[config.mk]
export PLATFORM = asap7
export DESIGN_NAME = mux2_top
export DESIGN_NICKNAME = d
export VERILOG_FILES = /design/src/rtl/mux2_top.sv
export SDC_FILE = /design/constraint.sdc
export NUM_CORES = 1
export LEC_CHECK = 0
export ABC_AREA = 1
export BUFFER_PORTS_ARGS = -buffer_cell BUFx2_ASAP7_75t_R
export CAP_MARGIN = 10
export CORE_UTILIZATION = 54
export CORNER = WC
export CTS_CLUSTER_SIZE = 16
export DETAILED_ROUTE_END_ITERATION = 10
export GPL_TIMING_DRIVEN = 0
export PLACE_DENSITY = 0.8
export SLEW_MARGIN = 15
export SYNTH_ARGS = -nofsm -noshare
export SYNTH_HDL_FRONTEND = slang
export SYNTH_SLANG_ARGS = --single-unit
[constraint.sdc]
# times in ps, capacitances in fF
create_clock -name clk -period 560 [get_ports clk]
set_input_delay 0 -clock clk [delete_from_list [all_inputs] [get_ports clk]]
set_output_delay 0 -clock clk [all_outputs]
set_load 2 [all_outputs]
[src/rtl/mux2_top.sv]
// Registered two-way arithmetic select: out is either (a*b) or (a+b), both
// truncated to WIDTH bits, captured one clock after the operands are sampled.
module mux2_top #(
  parameter int WIDTH = 6
) (
  input  logic             clk,
  input  logic             rst,
  input  logic [WIDTH-1:0] a,
  input  logic [WIDTH-1:0] b,
  input  logic             sel,
  output logic [WIDTH-1:0] out
);

  logic [WIDTH-1:0] pp [WIDTH];
  logic [WIDTH-1:0] prod_d;
  logic [WIDTH-1:0] sum_d;
  logic [WIDTH-1:0] out_d;
  logic [WIDTH-1:0] out_q;

  // Partial product gi is a shifted left by gi; bits shifted past WIDTH drop out.
  genvar gi;
  generate
    for (gi = 0; gi < WIDTH; gi++) begin : g_pp
      assign pp[gi] = b[gi] ? (a << gi) : '0;
    end
  endgenerate

  always_comb begin
    prod_d = '0;
    for (int i = 0; i < WIDTH; i++) begin
      prod_d = prod_d + pp[i];
    end
  end

  assign sum_d = a + b;

  // Only a clean 1 selects the sum, so an X/Z select still yields the product.
  always_comb begin
    out_d = prod_d;
    case (sel)
      1'b1:    out_d = sum_d;
      default: out_d = prod_d;
    endcase
  end

  always_ff @(posedge clk or posedge rst) begin
    if (rst) begin
      out_q <= '0;
    end else begin
      out_q <= out_d;
    end
  end

  assign out = out_q;

endmodule

==> metrics, run 1 <==
status=finished clean; min setup slack post-route=84.1 ps; crit path max fanout=6; hold endpoint=out[2]; M3 wire length=96 um; Post-synth top cells=18 x INVx1, 11 x AND2x2, 11 x NAND2x1; Final Max Tran Viols=0; Synth top area share=18.5%; power share of the combinational group=61.8%; slew of the pin with the lowest slew margin=208 ps; Tcrit/Tclk final=85.0%; crit path kind=input port to flop; Non-Filler Instances=160; io pins=21; pwr dens=3250 nW/um2; CTS tree=built; Hold Crit Class=input port to flop; Ant. Diodes=0; final setup fails=0; share of layout cells above drive strength 1=46.0%; final setup TNS=0 ps; top cells by area, synth=DFFASRHQNx1 19%, FAx1 15%, XOR2x2 9.2%; clock sinks=6; power share of the clock group=14.7%; Reg area=2.27 um2; CP delay by family, top=adder cells; fillers=123; dominant cell type by area after synthesis=DFFASRHQNx1; Synth Area per Inst=0.126 um2; core area=21.6 um2; final wirelength=175 um; Layout area overhead=24.1%; Overflow after GRT=0; Psw=0.0190 mW; DP Worst Slack=27.2 ps; design area=15.2 um2; Post-CTS Resized=0; final core utilization=70.6%; largest net degree at the start of global routing=9; Net Sw Frac=38.4%; cells along the critical path=BUFx2 > AND2x2 > FAx1 > INVx1 > FAx1 > XOR2x2 > INVx2 > NOR2x2 > XOR2x2 > AND2x4 > OAI21x1; Int Pwr=0.0303 mW; area of the multi-input gates=8.66 um2; DIE WIDTH=6.77 um; Flop pwr share=23.5%; Yosys cell types=23; port bufs=17; max reg flops=6; Wirelength per Cell=1.09 um; antenna-violating nets left=0; cell area after placement=14.7 um2; num rows=17; Post-CTS Hold Buffers=4; top_reg_cell synth=DFFASRHQNx1; hold path start=a[2]; Iter 0 DRT Violations=6; routed vias/inst=4.83; crit end category=flop; Mapped Area=12.3 um2; Total Power=0.0495 mW; Critical Path Max Stage Delay=106 ps; DP HPWL=167 um; Worst slew margin=35.0%; dominant cell by count in the synthesized netlist=INVx1; first-pass GRT wire length=340 um; GRT Resource Usage Total=5.91%; Crit-path slowest cell=FAx1; WP buf/inv=3; peak supply drop=1460 uV; fraction of registers with async set/reset=100%; max cap viols=0; Post CTS Setup Buffer Count=0; placed cell count=153; CTS root buf=BUFx2; vias in the first global route=869; Layout Nets=152; Mapped Cells=97; DRC=0; clock transition at the registers of the reported paths=17 ps; CTS Buf Count=3; RSZ-0062 raised after global routing=no; die area=45.8 um2; hold depth=3; vias post-DR=772; H-Tree Depth=1; Critical Path Start Type=input port; endpoints failing hold=0; DR pass1 iterations=2; Critical Path RT=578 ps; Die H=6.77 um; number of synthesized register bits=6; Initial Util=56.9%; Tmin final=476 ps; clk buf depth=2; Syn. warnings=1; Crit path arrival time=493 ps; Min Hold Slack=12.6 ps; GP Congestion=0.475; register area share after synthesis=18.5%; fmax=2100 MHz; Lkg Pwr=133 nW; wire length on M2=56 um; M4 WL=16 um
placed cells by master, fill, tap and decap left out, drive strengths merged, types with 2 or more instances in the layout:
cell,n
AND2,12
AO21,2
BUF,27
DFFASRHQN,6
FA,9
INV,20
NAND2,14
NOR2,6
OA21,2
OAI21,5
OR3,2
TIEHI,6
XOR2,11
cell type report:
class / instances / share of cell area (%)
flip-flops and latches: 6 / 14.9
well taps: 34 / 6.51
plain buffers: 3 / 2.49
repair buffers: 21 / 10.1
multi-input cells: 67 / 56.9
clock buffers: 3 / 1.44
tie cells: 6 / 1.72
inverters: 20 / 5.94
kinds of logic (layout without fill, tap and decap cells):
group           after synthesis  count (layout)  synth area share, %
compound gates               10              10                 8.92
xor+xnor                     12              12                 16.2
fa+ha+maj                    10              10                 16.1
buf+inv                      23              47                 10.5
flops                         6               6                 18.5
other cells                   1               6                0.357
simple gates                 35              35                 29.5
how the worst max path moves through the flow:
stage / cells past startpoint / startpoint / slack [ps] / to
2_1_floorplan: 11 / a[0] / 87 / out[5]
3_3_place_gp: 11 / a[1] / 36 / out[5]
3_5_place_dp: 11 / a[1] / 27 / out[5]
4_1_cts: 11 / a[1] / 81 / out[5]
5_1_grt: 11 / a[1] / 57 / out[5]
6_report: 11 / a[1] / 84 / out[5]
power groups by stage:
stage | logic [mW] | registers (mW) | clock network [mW]
after global placement | 0.0300 | 0.0117 | 0
final | 0.0306 | 0.0116 | 0.00729
after floorplan | 0.0246 | 0.0117 | 0
after detailed placement | 0.0305 | 0.0118 | 0
after CTS | 0.0309 | 0.0116 | 0.00736
after global routing | 0.0322 | 0.0117 | 0.00796
routing by layer:
layer  track usage [%]  part of all wire [%]  up-vias
M1                   -                     -      311
M2                10.6                    32      424
M3                13.6                    55       28
M4                2.60                   9.1        9
M5                1.67                   2.9        0
M6                   0                     0        0
M7                   0                     0        -
No activity file was read; power rests on OpenSTA's default activity.
==> run 2, diff against run 1 <==
Settings changed: CORE_UTILIZATION 54 to 49, PLACE_DENSITY 0.8 to 0.77.
Clock period 560 ps to 430 ps, I/O delays scaled along.
==> run 2 against run 1 <==
Effect of this change: critical endpoint unchanged; sequential power rose by 30%; clock power up 31%; via count is 4.3% higher; flip-flop and latch count is the same; final cell count rose by 6.3%; largest power group unchanged; highest routed layer unchanged; global-route usage fell by 0.76 points.
==> metrics, run 2 (synthesis results as in run 1) <==
power share of the clock group=13.8%; clock sinks=6; Total Power=0.0694 mW; slew of the pin with the lowest slew margin=199 ps; max reg flops=6; WP buf/inv=4; Iter 0 DRT Violations=16; Crit-path slowest cell=FAx1; clk buf depth=2; CTS Buf Count=3; clock transition at the registers of the reported paths=18 ps; peak supply drop=2520 uV; Crit path arrival time=433 ps; DIE WIDTH=7.00 um; vias in the first global route=885; crit path kind=input port to flop; vias post-DR=805; CTS tree=built; GRT Resource Usage Total=5.14%; Tmin final=415 ps; status=finished clean; crit path max fanout=5; crit end category=flop; Worst slew margin=37.8%; cells along the critical path=BUFx6f > AND2x4 > FAx1 > INVx1 > FAx1 > BUFx3 > XOR2x2 > INVx2 > NOR2x2 > XOR2x2 > AND2x4 > OAI21x1; H-Tree Depth=1; final setup TNS=0 ps; Die H=7.00 um; Layout Nets=160; design area=16.7 um2; Critical Path RT=447 ps; Psw=0.0257 mW; DP HPWL=158 um; GP Congestion=0.464; core area=24.1 um2; CTS root buf=BUFx2; Final Max Tran Viols=0; Initial Util=50.8%; Ant. Diodes=0; Flop pwr share=21.8%; Lkg Pwr=165 nW; max cap viols=0; antenna-violating nets left=0; io pins=21; Overflow after GRT=0; power share of the combinational group=64.5%; first-pass GRT wire length=330 um; DR pass1 iterations=2; num rows=18; port bufs=17; Net Sw Frac=37.0%; Layout area overhead=36.5%; die area=49.0 um2; fillers=121; final setup fails=0; Int Pwr=0.0436 mW; fmax=2410 MHz; Wirelength per Cell=1.10 um; final wirelength=187 um; Hold Crit Class=input port to flop; Critical Path Max Stage Delay=66 ps; most frequent cells in the layout=24 x BUFx2, 18 x INVx1, 11 x NAND2x1; CP delay by family, top=adder cells; DRC=0; largest net degree at the start of global routing=9; endpoints failing hold=0; share of layout cells above drive strength 1=49.3%; routed vias/inst=4.74; Tcrit/Tclk final=96.6%; cell area after placement=14.9 um2; pwr dens=4150 nW/um2; most common library cell in the layout ignoring fill and taps=BUFx2; Critical Path Start Type=input port
## run 2: cell count changes in the layout (fill, tap and decap cells not counted), sizes merged
cell | before | now
BUF | 27 | 35
## run 2: power by group through the flow
| stage | Sequential (mW) | Clock, mW | Combinational (mW) |
|---|---|---|---|
| detailed placement | 0.0153 | 0 | 0.0399 |
| floorplan | 0.0153 | 0 | 0.0323 |
| CTS | 0.0151 | 0.00969 | 0.0420 |
| finish | 0.0151 | 0.00957 | 0.0448 |
| global route | 0.0152 | 0.0101 | 0.0469 |
| global placement | 0.0153 | 0 | 0.0394 |
## run 2: path summary, 6_finish.rpt
kind                       from  slack, ps     end  depth (start not counted)
min                        a[1]        0.7  out[1]                          3
max                        a[2]         15  out[5]                         12
max in group asynchronous   rst        392  out[5]                          4
min in group asynchronous   rst         15  out[2]                          4
## run 2: layout make-up
| type | instances | area, um2 | share of cell area, % |
|---|---|---|---|
| Sequential cell | 6 | 2.27 | 13.6 |
| Tap cell | 36 | 1.05 | 6.27 |
| Clock buffer | 3 | 0.219 | 1.31 |
| Multi-Input combinational cell | 67 | 8.95 | 53.5 |
| Buffer | 3 | 0.496 | 2.96 |
| Timing Repair Buffer | 29 | 2.58 | 15.4 |
| Inverter | 20 | 0.904 | 5.40 |
| Tie cell | 6 | 0.262 | 1.57 |
## run 2: per-stage QoR
step | hold slack [ps] | setup slack (ps) | util, % | std cells
5_1_grt | 0.944 | -0.627 | 69.3 | 170
2_1_floorplan | -9.00 | -36.2 | - | 102
3_3_place_gp | 20.3 | -95.3 | 61.9 | 155
6_report | 0.701 | 14.6 | 69.3 | 170
4_1_cts | 8.74 | 4.75 | 66.2 | 166
3_5_place_dp | 20.8 | -98.4 | 61.9 | 155
## run 2: layer usage
layer	up-vias	global-route usage, %	routed length (um)
M3	37	11.2	107
M4	9	2.36	20
M5	0	1.98	5
M2	434	9.49	54
M7	-	0	0
M6	0	0	0
M1	325	-	-
## run 2: tightest hold or removal path: stages
cell     delay (ps)
BUFx6f           25
FAx1             32
OAI21x1          17
## run 2: timing repair
item                                    4_1_cts  5_1_grt
setup buffers                                 4        2
gates resized for setup                       5       14
endpoints found under the setup margin        1        2
hold buffers                                  4        2
endpoints found under the hold margin        11        1
pin swaps                                     4       13
